<file path="config.mk">
export PLATFORM = ihp-sg13g2
export DESIGN_NAME = hc595_seg_scan
export DESIGN_NICKNAME = d
export VERILOG_FILES = /design/src/rtl/hc595_seg_scan.sv
export SDC_FILE = /design/constraint.sdc
export NUM_CORES = 1
export LEC_CHECK = 0
export ABC_CLOCK_PERIOD_IN_PS = 3700
export BUFFER_PORTS_ARGS = -buffer_cell sg13g2_buf_2
export CAP_MARGIN = 20
export CORE_MARGIN = 22
export CORE_UTILIZATION = 42
export CTS_BUF_LIST = sg13g2_buf_16
export DETAILED_ROUTE_END_ITERATION = 8
export PLACE_DENSITY = 0.75
export SETUP_SLACK_MARGIN = 0.5
export SYNTH_ARGS = -nofsm -noshare
export SYNTH_HDL_FRONTEND = slang
export SYNTH_SLANG_ARGS = --single-unit
export TNS_END_PERCENT = 50
</file>
<file path="constraint.sdc">
create_clock -name clk1 -period 3.7 [get_ports clk1]
set_input_delay 0.185 -clock clk1 [delete_from_list [all_inputs] [get_ports clk1]]
set_output_delay 0.185 -clock clk1 [all_outputs]
set_load 0.03 [all_outputs]
</file>
<file path="src/rtl/hc595_seg_scan.sv">
// Multiplexed 7-segment scan driver for a display behind cascaded 74HC595s.
// Optional leading-zero suppression is enabled by defining HC595_LZ_BLANK_EN.
module hc595_seg_scan #(
  parameter int DIGITS         = 8,
  parameter int CLK_DIV        = 2,
  parameter int HOLD_CYCLES    = 16,
  parameter bit SEG_ACTIVE_LOW = 1
) (
  input  logic                  clk1,
  input  logic                  rst_n,
  input  logic                  en,
  input  logic [4*DIGITS-1:0]   dis_data,
  input  logic [DIGITS-1:0]     dp_mask,
  input  logic [DIGITS-1:0]     blank_mask,
  output logic                  ds_stcp,
  output logic                  ds_shcp,
  output logic                  ds_data,
  output logic                  frame_done
);

  localparam int IDX_W  = (DIGITS > 1) ? $clog2(DIGITS) : 1;
  localparam int DIV_W  = (CLK_DIV > 1) ? $clog2(CLK_DIV) : 1;
  localparam int HOLD_W = (HOLD_CYCLES > 1) ? $clog2(HOLD_CYCLES) : 1;

  localparam logic [IDX_W-1:0]  LAST_IDX  = IDX_W'(DIGITS - 1);
  localparam logic [DIV_W-1:0]  DIV_LAST  = DIV_W'(CLK_DIV - 1);
  localparam logic [HOLD_W-1:0] HOLD_LAST = HOLD_W'(HOLD_CYCLES - 1);

  typedef enum logic [2:0] {IDLE, LOAD, SHIFT, LATCH, HOLD} state_t;

  state_t              state;
  logic [IDX_W-1:0]    idx;
  logic [3:0]          bit_cnt;
  logic [DIV_W-1:0]    div_cnt;
  logic                phase;
  logic [HOLD_W-1:0]   hold_cnt;
  logic [15:0]         shreg;
  logic [15:0]         frame;
  logic [3:0]          nib;
  logic [7:0]          seg;
  logic [7:0]          sel;
  logic [7:0]          sel_rev;

  function automatic logic [7:0] hex_seg(input logic [3:0] n);
    case (n)
      4'h0: hex_seg = 8'hC0;
      4'h1: hex_seg = 8'hF9;
      4'h2: hex_seg = 8'hA4;
      4'h3: hex_seg = 8'hB0;
      4'h4: hex_seg = 8'h99;
      4'h5: hex_seg = 8'h92;
      4'h6: hex_seg = 8'h82;
      4'h7: hex_seg = 8'hF8;
      4'h8: hex_seg = 8'h80;
      4'h9: hex_seg = 8'h90;
      4'hA: hex_seg = 8'h88;
      4'hB: hex_seg = 8'h83;
      4'hC: hex_seg = 8'hC6;
      4'hD: hex_seg = 8'hA1;
      4'hE: hex_seg = 8'h86;
      default: hex_seg = 8'h8E;
    endcase
  endfunction

`ifdef HC595_LZ_BLANK_EN
  logic upper_nz;
`endif

  // Frame for the current digit: segment byte MSB first, then select LSB first.
  always_comb begin
    nib = dis_data[{idx, 2'b00} +: 4];
    seg = hex_seg(nib);
    if (dp_mask[idx]) seg[7] = 1'b0;
`ifdef HC595_LZ_BLANK_EN
    upper_nz = 1'b0;
    for (int j = 0; j < DIGITS; j++) begin
      if (j >= int'(idx) && dis_data[4*j +: 4] != 4'h0) upper_nz = 1'b1;
    end
    if (idx != '0 && !upper_nz && !dp_mask[idx]) seg = 8'hFF;
`endif
    if (blank_mask[idx]) seg = 8'hFF;
    sel = ~(8'd1 << idx);
    if (!SEG_ACTIVE_LOW) begin
      seg = ~seg;
      sel = ~sel;
    end
    for (int i = 0; i < 8; i++) sel_rev[i] = sel[7-i];
    frame = {seg, sel_rev};
  end

  always_ff @(posedge clk1 or negedge rst_n) begin
    if (!rst_n) begin
      state      <= IDLE;
      idx        <= '0;
      bit_cnt    <= '0;
      div_cnt    <= '0;
      phase      <= 1'b0;
      hold_cnt   <= '0;
      ds_stcp    <= 1'b0;
      ds_shcp    <= 1'b0;
      ds_data    <= 1'b0;
      frame_done <= 1'b0;
    end else begin
      ds_stcp    <= 1'b0;
      ds_shcp    <= 1'b0;
      frame_done <= 1'b0;
      case (state)
        IDLE: begin
          ds_data <= 1'b0;
          if (en) state <= LOAD;
        end
        LOAD: begin
          bit_cnt <= '0;
          div_cnt <= '0;
          phase   <= 1'b0;
          state   <= SHIFT;
        end
        SHIFT: begin
          ds_shcp <= phase;
          if (!phase) ds_data <= shreg[15];
          if (div_cnt == DIV_LAST) begin
            div_cnt <= '0;
            phase   <= ~phase;
            if (phase) begin
              bit_cnt <= bit_cnt + 4'd1;
              if (bit_cnt == 4'd15) state <= LATCH;
            end
          end else begin
            div_cnt <= div_cnt + 1'b1;
          end
        end
        LATCH: begin
          ds_stcp <= 1'b1;
          if (div_cnt == DIV_LAST) begin
            div_cnt  <= '0;
            hold_cnt <= '0;
            state    <= HOLD;
          end else begin
            div_cnt <= div_cnt + 1'b1;
          end
        end
        HOLD: begin
          if (hold_cnt == HOLD_LAST) begin
            idx        <= (idx == LAST_IDX) ? '0 : idx + 1'b1;
            frame_done <= (idx == LAST_IDX);
            state      <= en ? LOAD : IDLE;
          end else begin
            hold_cnt <= hold_cnt + 1'b1;
          end
        end
        default: state <= IDLE;
      endcase
    end
  end

  // Shift register is pure data: loaded in LOAD, advanced after each shcp high phase.
  always_ff @(posedge clk1) begin
    if (state == LOAD) begin
      shreg <= frame;
    end else if (state == SHIFT && phase && div_cnt == DIV_LAST) begin
      shreg <= {shreg[14:0], 1'b0};
    end
  end

endmodule

</file>
* Yosys cells after proc, flatten, opt, wreduce, memory -nomap -nowiden
Memories as Yosys holds them, arrays and structs flattened.
Cells that the tools add are included.
** Word-level totals
- Register bits after elaboration :: 36
- Bits in latches :: 0
- Memory bits (writable) :: 0
- ROM bits :: 112
- Bits of input ports :: 51
- Word-level logic and storage cells :: 84
- Memories kept :: 1
** Cells by class
- $add $sub $neg :: 4
- $mul :: 0
- Divide/modulo/power cells :: 0
- Order comparisons :: 1
- Equal/unequal tests :: 15
- Shift-type cells :: 2
- Multiplexer cells :: 33
- Bitwise logic cells :: 2
- Reduce and logical (&&, ||, !) cells :: 15
** Memory list
- (name not given) :: words 16, bits a word 7, read ports 1, clocked after memory_dff 0, write ports 0, RTL line 45 : case (n)
** Operator list (number)
- 16-bit two-way mux :: 2
- 32-bit by 6-bit indexed part select with 4-bit output :: 1
- 3-bit two-way mux :: 7
- 4-bit two-way mux :: 4
- 2-bit != test, second input constant :: 8
- 4-bit case mux with 2 select lines :: 2
- 3-bit case mux with 5 select lines :: 1
- 1-bit two-way mux :: 11
- 2-bit nonzero test :: 5
- 4-bit by 1-bit adder with 4-bit output, second input constant :: 2
- 4-bit equality test, second input constant :: 2
- 8-bit two-way mux :: 1
- 8-bit NOT :: 1
- 1-bit by 3-bit << shifter with 8-bit output, first input constant :: 1
- 1-bit binary-select mux with 3-bit select :: 2
- 3-bit by 2-bit equality test with 1-bit output, second input constant :: 2
- 3-bit equality test, second input constant :: 2
- 1-bit case mux with 2 select lines :: 3
- 2-bit AND reduction :: 3
- 3-bit AND reduction :: 2
- 6-bit AND reduction :: 1
- 3-bit by 4-bit less-than comparator with 1-bit output, second input constant :: 1
- 3-bit by 1-bit adder with 3-bit output, second input constant :: 1
- 3-bit by 1-bit equality test with 1-bit output, second input constant :: 1
- other kinds (5) :: 6

* Longest topological paths before layout
Gate-level depths: netlist of run 1.
- Depth in word-level cells :: 5
- Mapped depth :: 10

* Least setup slack after synthesis of run 1
No wires, ideal clock.
- Kind :: register to register
- Start :: register idx[0]
- End :: register shreg[10]
- Setup time :: 0.125 ns
- Arrival :: 1.146 ns
- Required time :: 3.575 ns
- Slack :: 2.429 ns
- Cell stages (with the launch flop) :: 8
- Period minus slack after synthesis :: 1.271 ns
- Cells stage by stage :: dfrbpq_1 > buf_8 > mux4_1 > mux2_1 > nor2b_2 > mux2_1 > a221oi_1 > o21ai_1
** On the way
- Longest elaborated chain between the ends :: 4
- Elaborated cells on any way between the ends :: 6
- Classes of those cells :: shift (1); mux (4); memory (1)
** Ends and longest elaborated chain
- start, declared :: RTL line 32 : logic [IDX_W-1:0] idx;
- start signal, assigned :: RTL line 144 : idx <= (idx == LAST_IDX) ? '0 : idx + 1'b1;
- 32-bit by 6-bit indexed part select with 4-bit output or 1-bit binary-select mux with 3-bit select (tied branches) :: RTL line 71, 81
- memory read 16 x 7 bit or 1-bit two-way mux (tied branches)
- 8-bit two-way mux * :: RTL line 81 : if (blank_mask[idx]) seg = 8'hFF;
- 16-bit two-way mux * :: RTL line 158 : if (state == LOAD) begin
- end signal, assigned :: RTL line 159 : shreg <= frame;
- end signal, assigned :: RTL line 161 : shreg <= {shreg[14:0], 1'b0};
- end, declared :: RTL line 37 : logic [15:0] shreg;
Every way passes the cells marked *; elsewhere a longest branch is shown, timed or not. The select of a mux whose other input is x is not followed.
A chain may end at the register's enable or synchronous reset.

* Worst setup path in the final report of run 1
- Start :: register idx[2]
- End :: register shreg[14]
The elaborated chain is that of the path after synthesis.

==> flow_summary.json, run 1 <==
{
  "status": "finished clean",
  "slowest_delay_ns": 0.27,
  "crit_chain": "buf_1 -> buf_1 -> mux4_1 -> mux2_1 -> inv_1 -> nand4_1 -> o21ai_1 -> a221oi_1 -> o21ai_1",
  "hold_path_class": "primary input to async pin",
  "dieArea_um2": 21200,
  "initialDrtViolationCount": 165,
  "fin_nets": 405,
  "grt_first_pass_wirelength_um": 13900,
  "synth_top_area_frac": 0.406,
  "seq_area_frac_synth": 0.406,
  "worst_pin_slew_ns": 0.277,
  "clock_skew_ns": 0.00437,
  "crit_family": "buffers and inverters",
  "drive_above_1_share": 0.197,
  "netlist_instances": 269,
  "globalplace.congestion": 0.629,
  "avgSynthCellArea_um2": 16.2,
  "htreeDepth": 3,
  "cp_slowest_cell": "mux4_1",
  "timing.fmax_ghz": 0.571,
  "p_per_area_nw_per_um2": 309,
  "cts_resized": 0,
  "initial_core_util": 0.437,
  "place_area_um2": 4850,
  "ys_warn_count": 1,
  "grt_pass1_vias": 2225,
  "drtAntennaViolNets": 0,
  "report.final.slew_viol_count": 0,
  "dp_hpwl_um": 6990,
  "synth_area_leaders": "dfrbpq_1 41%, mux4_1 7.9%, o21ai_1 7.3%",
  "grt-ovfl-total": 0,
  "dr.pass1.iters": 4,
  "grt_max_degree": 9,
  "r2r-end": "shreg[14]",
  "drcViolationCount": 0,
  "cts.path.max_buffers": 2,
  "tns_ns": 0,
  "vias": 2155,
  "vdd_drop_max_v": 0.00386,
  "start_kind": "register",
  "dieHeight_um": 146,
  "ctsHoldBuffers": 0,
  "insertion_delay_ns": 0.16,
  "crit_required_ns": 3.73,
  "ys_ff_latch": 36,
  "clk_pin_slew_worst_paths_ns": 0.02,
  "cts_setup_buffers": 0,
  "root_buffer": "buf_16",
  "drt-vias-per-instance": 6.05,
  "track_usage": 0.0580,
  "crit_cells": 9,
  "synth_area_leader_cell": "dfrbpq_1",
  "r2r-start": "idx[2]",
  "path_class": "register to register",
  "crit_end": "shreg[14]",
  "startpoint": "idx[2]",
  "taps": 0,
  "cts.sinks": 36,
  "rsz0062_at_grt": "no",
  "crit_fanout": 8,
  "diodes": 0,
  "routed_wl_um": 8740,
  "ys.flop_type": "dfrbpq_1",
  "cts_buffers": 9,
  "finalCritPeriodShare": 0.473,
  "yosysUniqueCellTypes": 37,
  "netlist_area_um2": 4350,
  "p_leak_nw": 323,
  "finalSetupViolCount": 0,
  "core_area_um2": 9950,
  "die_x_um": 146,
  "antenna_found_initial": 0,
  "yosysMostFrequentCell": "dfrbpq_1",
  "cp.arrival_ns": 1.78,
  "worstSetupEndpointType": "register",
  "io_buffers": 54,
  "io-pin-count": 55,
  "drv_fanout": 0,
  "period_needed_ns": 1.75,
  "ys_top_cells_by_count": "36 x dfrbpq_1, 35 x o21ai_1, 26 x nand2_1, 23 x a21oi_1, 18 x nor2_1",
  "crit_buf_inv": 3,
  "maxSlewHeadroom": 0.890,
  "final_area_um2": 5280,
  "regToRegSetupSlack_ns": 1.95,
  "drv_cap": 0,
  "hold_viol_final": 0,
  "wl_per_cell_um": 24.5,
  "syn2layout_area_growth_pct": 21.3,
  "rows": 26,
  "cts_tree": "built",
  "r2r_cells": 9
}
kinds of logic after synthesis:
| kind of cell | synth area share |
|---|---|
| buffers and inverters | 0.0768 |
| AND/OR/NAND/NOR | 0.223 |
| AO/OA/AOI/OAI | 0.163 |
| XOR/XNOR | 0.0100 |
| other | 0.00167 |
| flip-flops | 0.406 |
| multiplexers | 0.121 |
registers in the layout, summed over array words and instances (netlist names):
signal,cells
div_cnt,1
ds_stcp,1
hold_cnt,4
phase,1
bit_cnt,4
shreg,16
ds_shcp,1
state,3
idx,3
ds_data,1
frame_done,1
worst min path at each step:
stage / from / end / slack [ns] / cells after the start
6_report: rst_n / frame_done / 0.26 / 1
5_1_grt: rst_n / frame_done / 0.25 / 1
4_1_cts: rst_n / frame_done / 0.24 / 1
3_5_place_dp: shreg[8] / shreg[8] / 0.28 / 2
3_3_place_gp: shreg[8] / shreg[8] / 0.27 / 2
2_1_floorplan: shreg[15] / shreg[15] / 0.26 / 2
power breakdown:
group / switching [mW] / total [mW] / internal (mW)
sequential: 0.0621 / 0.787 / 0.725
clock: 0.136 / 0.492 / 0.356
combinational: 0.197 / 0.352 / 0.155
total: 0.395 / 1.63 / 1.24
per-stage QoR:
| stage | power, mW | util | hold WS (ns) | std cells | setup WS [ns] |
|---|---|---|---|---|---|
| after floorplan | 1.03 | - | 0.260 | 284 | 2.43 |
| after global placement | 1.12 | 0.487 | 0.275 | 343 | 1.95 |
| after detailed placement | 1.14 | 0.487 | 0.278 | 343 | 1.95 |
| after CTS | 1.64 | 0.530 | 0.241 | 356 | 1.95 |
| after global routing | 1.71 | 0.530 | 0.246 | 356 | 1.79 |
| final | 1.63 | 0.530 | 0.263 | 356 | 1.95 |
routing by layer:
layer	wire [um]	GRT usage	up-vias
Metal3	4140	0.0913	36
Metal2	4460	0.147	962
Metal4	140	0	0
Metal1	-	-	1157
Metal5	0	0	-
placed cells by master (no fill, tap or decap), types with 15 or more instances in the layout:
cell type and instances:
dfrbpq_1 36, buf_2 54, nor2_1 18, nand2b_1 15, tiehi 16, nand2_1 26, buf_1 22, a21oi_1 23
o21ai_1 35, inv_1 16
area by class of cell:
class	count	area, um2
Clock buffer	9	408
Inverter	13	72.6
Timing Repair Buffer	76	650
Multi-Input combinational cell	202	2240
Fill cell	576	4680
Sequential cell	36	1760
Tie cell	16	116
Clock inverter	4	21.8
Note: power is estimated with default switching activity, not from simulation.
==> run 2: changes to the inputs <==
--- a/config.mk
+++ b/config.mk
@@ -5,14 +5,15 @@
 export SDC_FILE = /design/constraint.sdc
 export NUM_CORES = 1
 export LEC_CHECK = 0
-export ABC_CLOCK_PERIOD_IN_PS = 3700
+export ABC_AREA = 1
+export ABC_CLOCK_PERIOD_IN_PS = 1400
 export BUFFER_PORTS_ARGS = -buffer_cell sg13g2_buf_2
 export CAP_MARGIN = 20
 export CORE_MARGIN = 22
 export CORE_UTILIZATION = 42
 export CTS_BUF_LIST = sg13g2_buf_16
 export DETAILED_ROUTE_END_ITERATION = 8
-export PLACE_DENSITY = 0.75
+export PLACE_DENSITY = 0.78
 export SETUP_SLACK_MARGIN = 0.5
 export SYNTH_ARGS = -nofsm -noshare
 export SYNTH_HDL_FRONTEND = slang
==> constraint.sdc (replaced) <==
create_clock -name clk1 -period 1.4 [get_ports clk1]
set_input_delay 0.07 -clock clk1 [delete_from_list [all_inputs] [get_ports clk1]]
set_output_delay 0.07 -clock clk1 [all_outputs]
set_load 0.03 [all_outputs]
==> run 2 against run 1 <==
Compared with the run above: fmax rose by 29%; sequential power grew to 2.7 times the previous value; cell area increased by 19%; hold slack worse by 0.11 ns; first-iteration DRC count up 1.8%; routed wire length rose by 29%; highest routed layer is now Metal5.
==> flow_summary.json, run 2 <==
{
  "status": "finished clean",
  "synth_area_leaders": "dfrbpq_1 41%, nand2_1 11%, o21ai_1 9.4%",
  "drcViolationCount": 0,
  "initialDrtViolationCount": 168,
  "timing.fmax_ghz": 0.734,
  "largest_register_ffs": 16,
  "synth_xor_area_frac": 0.00682,
  "syn2layout_area_growth_pct": 47.4,
  "synthSimpleGateAreaFrac": 0.351,
  "r2r_cells": 12,
  "root_buffer": "buf_16",
  "htreeDepth": 3,
  "yosysMostFrequentCell": "nand2_1",
  "p_comb_frac": 0.435,
  "rows": 26,
  "nFillCells": 498,
  "synth-compound-area-share": 0.154,
  "cts_buffers": 9,
  "cts_tree": "built",
  "startpoint": "idx[1]",
  "io_buffers": 54,
  "diodes": 0,
  "vdd_drop_max_v": 0.0130,
  "setup_slack_ns": 0.0384,
  "avgSynthCellArea_um2": 12.8,
  "ys_warn_count": 1,
  "maxSlewHeadroom": 0.886,
  "grt_first_pass_wirelength_um": 16300,
  "ys_top_cells_by_count": "67 x nand2_1, 44 x o21ai_1, 36 x dfrbpq_1, 34 x inv_1, 28 x nand3_1",
  "synth_top_area_frac": 0.415,
  "r2r-start": "idx[1]",
  "vias": 2816,
  "crit_required_ns": 1.44,
  "hold_viol_final": 0,
  "rsz0062_at_grt": "yes",
  "netSwitchingFraction": 0.328,
  "p_switching_mw": 2.01,
  "clk_pin_slew_worst_paths_ns": 0.02,
  "insertion_delay_ns": 0.16,
  "dieArea_um2": 20900,
  "seq_power_share": 0.350,
  "hold_path_class": "primary input to async pin",
  "track_usage": 0.0685,
  "worstSetupEndpointType": "register",
  "core_area_um2": 9860,
  "drtAntennaViolNets": 0,
  "yosysUniqueCellTypes": 26,
  "ys_ff_latch": 36,
  "path_class": "register to register",
  "synth_mux_area_frac": 0,
  "start_kind": "register",
  "place_area_um2": 4960,
  "dr.pass1.iters": 4,
  "reg_top3": "shreg (16), bit_cnt (4), hold_cnt (4)",
  "grt-ovfl-total": 0,
  "finalCritPeriodShare": 0.973,
  "fin_nets": 536,
  "largest_register": "shreg",
  "drv_fanout": 0,
  "wl_per_cell_um": 23.1,
  "routed_wl_um": 11300,
  "grt_pass1_vias": 2611,
  "power_mw": 6.13,
  "synth_comb_area_leader": "simple AND/OR/NAND/NOR gates",
  "period_needed_ns": 1.36,
  "dieHeight_um": 145,
  "crit_end": "shreg[10]",
  "place_ws_ns": 0.0399,
  "mostFrequentLayoutCell": "buf_2",
  "grt_max_degree": 9,
  "io-pin-count": 55,
  "synth_area_leader_cell": "dfrbpq_1",
  "crit_fanout": 8,
  "clock_skew_ns": 0.00251,
  "drive_above_1_share": 0.372,
  "intPower_mw": 4.12,
  "drv_cap": 0,
  "pwr-share-clk": 0.215,
  "finalSetupViolCount": 0,
  "cts.path.max_buffers": 2,
  "initial_core_util": 0.432,
  "netlist_instances": 333,
  "final_cell_mix": "75 x buf_2, 49 x nand2_1, 49 x buf_1",
  "ys.flop_type": "dfrbpq_1",
  "seq_area_frac_synth": 0.415,
  "cp.arrival_ns": 1.40,
  "p_per_area_nw_per_um2": 978,
  "worst_pin_slew_ns": 0.285,
  "dp_hpwl_um": 7340,
  "regToRegSetupSlack_ns": 0.04,
  "ctsHoldBuffers": 0,
  "die_x_um": 145,
  "drt-vias-per-instance": 5.76,
  "p_leak_nw": 277,
  "r2r-end": "shreg[10]",
  "report.final.slew_viol_count": 0,
  "antenna_found_initial": 0,
  "whs_ns": 0.156,
  "final_area_um2": 6270,
  "cts.sinks": 36,
  "taps": 0,
  "netlist_area_um2": 4250,
  "globalplace.congestion": 0.566
}
run 2: changes by cell type after synthesis, moves of 7 or more:
cell	before	now
nor2_2	1	8
o21ai_1	35	44
a21oi_1	23	13
mux2_1	10	0
nor2_1	18	25
nor2b_1	1	22
mux4_1	9	0
nand2b_1	15	8
inv_1	12	34
nand2_1	26	67
nand3_1	9	28
run 2: per-stage QoR:
step / util / setup TNS (ns) / std cells
after CTS: 0.595 / 0 / 470
after floorplan: - / 0 / 348
after global placement: 0.503 / 0 / 416
after detailed placement: 0.503 / 0 / 416
after global routing: 0.636 / -0.328 / 489
final: 0.636 / 0 / 489
run 2: worst min-delay path by stage:
stage                from    endpoint  depth (start not counted)
3_5_place_dp   bit_cnt[3]  bit_cnt[3]                          2
2_1_floorplan       rst_n  bit_cnt[0]                          0
4_1_cts             rst_n     div_cnt                          1
6_report            rst_n     div_cnt                          1
3_3_place_gp   bit_cnt[3]  bit_cnt[3]                          2
5_1_grt             rst_n     div_cnt                          1
run 2: power groups by stage:
stage	clock network, mW	logic (mW)	registers [mW]
4_1_cts	1.34	2.12	2.13
3_3_place_gp	0	1.67	2.13
6_report	1.32	2.67	2.15
2_1_floorplan	0	1.29	2.13
5_1_grt	1.37	2.90	2.17
3_5_place_dp	0	1.70	2.14
run 2: what timing repair did:
action / in CTS / in global routing
resized for setup: 35 / 56
pin swaps: 17 / 45
setup buffers: 39 / 19
setup endpoints to repair: 29 / 32
run 2: critical path, stage by stage (launching register included):
cell      delay, ns
dfrbpq_2       0.23
inv_4          0.05
nand2_2        0.08
nor2b_1        0.05
nor2_1         0.06
nand3_1        0.14
nand2_2        0.09
buf_1          0.08
buf_2          0.08
nand3_1        0.11
o21ai_1        0.14
nand3_1        0.10
nand2_1        0.04
run 2: layer usage:
layer,vias to the layer above,global-route usage,wire [um]
Metal5,-,0,21
Metal1,1417,-,-
Metal2,1246,0.182,5980
Metal4,5,0.00197,844
Metal3,148,0.101,4440
run 2: logic make-up after synthesis:
group	after synthesis
flip-flops	36
AND/OR/NAND/NOR	178
XOR/XNOR	2
buffers and inverters	47
other	1
AO/OA/AOI/OAI	69
run 2: final cells by class:
| cell class | instances | area [um2] | share of cell area |
|---|---|---|---|
| Multi-Input combinational cell | 249 | 2390 | 0.381 |
| Clock buffer | 9 | 408 | 0.0651 |
| Sequential cell | 36 | 1780 | 0.283 |
| Inverter | 40 | 281 | 0.0448 |
| Tie cell | 16 | 116 | 0.0185 |
| Timing Repair Buffer | 133 | 1270 | 0.202 |
| Clock inverter | 6 | 32.7 | 0.00521 |
==> run 3: changes to the inputs <==
--- a/config.mk
+++ b/config.mk
@@ -9,6 +9,7 @@
 export ABC_CLOCK_PERIOD_IN_PS = 1400
 export BUFFER_PORTS_ARGS = -buffer_cell sg13g2_buf_2
 export CAP_MARGIN = 20
+export CORE_ASPECT_RATIO = 0.7
 export CORE_MARGIN = 22
 export CORE_UTILIZATION = 42
 export CTS_BUF_LIST = sg13g2_buf_16
==> run 3 against run 2 <==
Compared with the run above: via count is 0.18% higher; critical endpoint is now shreg[14]; largest cell class unchanged; global-route usage is 0.39 points higher; highest routed layer is now Metal4; routed wire length is 1.8% higher; fmax is 0.80% lower.
==> flow_summary.json, run 3 (same netlist as run 2, synthesis figures left out) <==
{
  "cp_slowest_cell": "dfrbpq_2",
  "maxSlewHeadroom": 0.912,
  "drcViolationCount": 0,
  "start_kind": "register",
  "diodes": 0,
  "globalplace.congestion": 0.524,
  "finalSetupViolCount": 0,
  "track_usage": 0.0725,
  "drtAntennaViolNets": 0,
  "initialDrtViolationCount": 250,
  "finalCritPeriodShare": 0.980,
  "worstSetupEndpointType": "register",
  "dr.pass1.iters": 4,
  "cp.arrival_ns": 1.42,
  "syn2layout_area_growth_pct": 49.9,
  "metal2_usage": 0.188,
  "drv_cap": 0,
  "crit_required_ns": 1.45,
  "p_leak_nw": 277,
  "final_cell_mix": "71 x buf_2, 63 x buf_1, 50 x nand2_1",
  "routed_wl_um": 11500,
  "grt_pass1_vias": 2791,
  "rsz0062_at_grt": "yes",
  "io-pin-count": 55,
  "crit_fanout": 7,
  "die_x_um": 164,
  "initial_core_util": 0.426,
  "rows": 22,
  "grt-ovfl-total": 0,
  "drt-vias-per-instance": 5.61,
  "cts_buffers": 9,
  "crit_chain": "buf_8 -> buf_1 -> nand3_1 -> nand3_1 -> nor2b_2 -> nor2_2 -> buf_1 -> buf_2 -> nor3_2 -> a21oi_2 -> nand2_2 -> nand2b_1 -> nand2_1",
  "hold_path_class": "primary input to async pin",
  "place_area_um2": 4980,
  "clk_pin_slew_worst_paths_ns": 0.02,
  "root_buffer": "buf_16",
  "use_metal4": 0.00201,
  "insertion_delay_ns": 0.16,
  "vias": 2821,
  "mostFrequentLayoutCell": "buf_2",
  "cts_tree": "built",
  "largest_register_ffs": 16,
  "dp_hpwl_um": 7430,
  "vdd_drop_max_v": 0.0145,
  "status": "finished clean",
  "period_needed_ns": 1.37,
  "report.final.slew_viol_count": 0,
  "path_class": "register to register",
  "cts.path.max_buffers": 2,
  "use_metal3": 0.110,
  "p_per_area_nw_per_um2": 958,
  "worst_pin_slew_ns": 0.220,
  "hold_viol_final": 0,
  "slowest_delay_ns": 0.23,
  "power_mw": 6.11,
  "final_area_um2": 6380,
  "drive_above_1_share": 0.364,
  "taps": 0,
  "grt_busiest_layer": "Metal2",
  "htreeDepth": 3,
  "grt_first_pass_wirelength_um": 17200,
  "cts.sinks": 36,
  "dieHeight_um": 128,
  "clock_skew_ns": 0.00752,
  "fin_nets": 549,
  "ctsHoldBuffers": 0,
  "dieArea_um2": 21100,
  "antenna_found_initial": 0,
  "regToRegSetupSlack_ns": 0.03,
  "wl_per_cell_um": 22.8,
  "core_area_um2": 9980,
  "timing.fmax_ghz": 0.729,
  "largest_register": "shreg",
  "drv_fanout": 0,
  "reg_top3": "shreg (16), bit_cnt (4), hold_cnt (4)",
  "grt_max_degree": 9,
  "io_buffers": 54
}
## run 3: cell types whose count changed in the layout (fill, tap and decap cells not counted), moves of 2 or more
cell / delta
nor2b_1: -3
inv_4: +4
nor2b_2: +3
buf_2: -4
buf_1: +14
a21oi_1: +2
a21oi_2: -2
inv_8: -2
buf_8: +3
## run 3: per-layer routing
| layer | vias up | wire length [um] |
|---|---|---|
| Metal5 | - | 0 |
| Metal4 | 0 | 708 |
| Metal3 | 106 | 4770 |
| Metal2 | 1277 | 6020 |
| Metal1 | 1438 | - |
## run 3: worst paths after layout
kind | from | to | cells after the start
min | rst_n | ds_stcp | 1
max reg2reg | idx[1] | shreg[14] | 13
max in group asynchronous | rst_n | bit_cnt[1] | 2
min reg2reg | shreg[14] | shreg[14] | 2
max | idx[1] | shreg[14] | 13
min in group clk1 | en | state[0] | 5
## run 3: timing repair
item | CTS | global route
hold endpoints to repair | 0 | 0
setup endpoints to repair | 29 | 30
setup buffers | 48 | 21
gates resized for setup | 34 | 62
pin swaps | 25 | 34
## run 3: through the flow
| step | TNS (ns) | setup WS (ns) | util | instances | hold slack, ns |
|---|---|---|---|---|---|
| 2_1_floorplan | 0 | 0.266 | - | 348 | 0.167 |
| 3_3_place_gp | 0 | 0.0439 | 0.499 | 418 | 0.274 |
| 3_5_place_dp | 0 | 0.00325 | 0.499 | 418 | 0.275 |
| 4_1_cts | 0 | 0.140 | 0.596 | 482 | 0.154 |
| 5_1_grt | -0.254 | -0.0629 | 0.639 | 503 | 0.146 |
| 6_report | 0 | 0.0275 | 0.639 | 503 | 0.160 |
## run 3: power breakdown
| group | total [mW] | internal, mW | switching (mW) |
|---|---|---|---|
| sequential | 2.14 | 2.00 | 0.146 |
| clock | 1.32 | 0.947 | 0.371 |
| combinational | 2.65 | 1.18 | 1.47 |
| total | 6.11 | 4.13 | 1.98 |
## run 3: layout make-up
type                       instances  area (um2)
fill                             501        3600
multi-input combinational        249        2390
sequential                        36        1780
timing repair buffer             146        1380
clock buffer                       9         408
inverter                          40         276
tie                               16         116
clock inverter                     7        38.1
## run 3: critical path, delay by kind of cell (launching register included)
| family | cells | cell delay, ns |
|---|---|---|
| DFF | 1 | 0.23 |
| and+or+nand+nor | 8 | 0.59 |
| buffers and inverters | 4 | 0.35 |
| AOI/OAI and AO/OA | 1 | 0.09 |
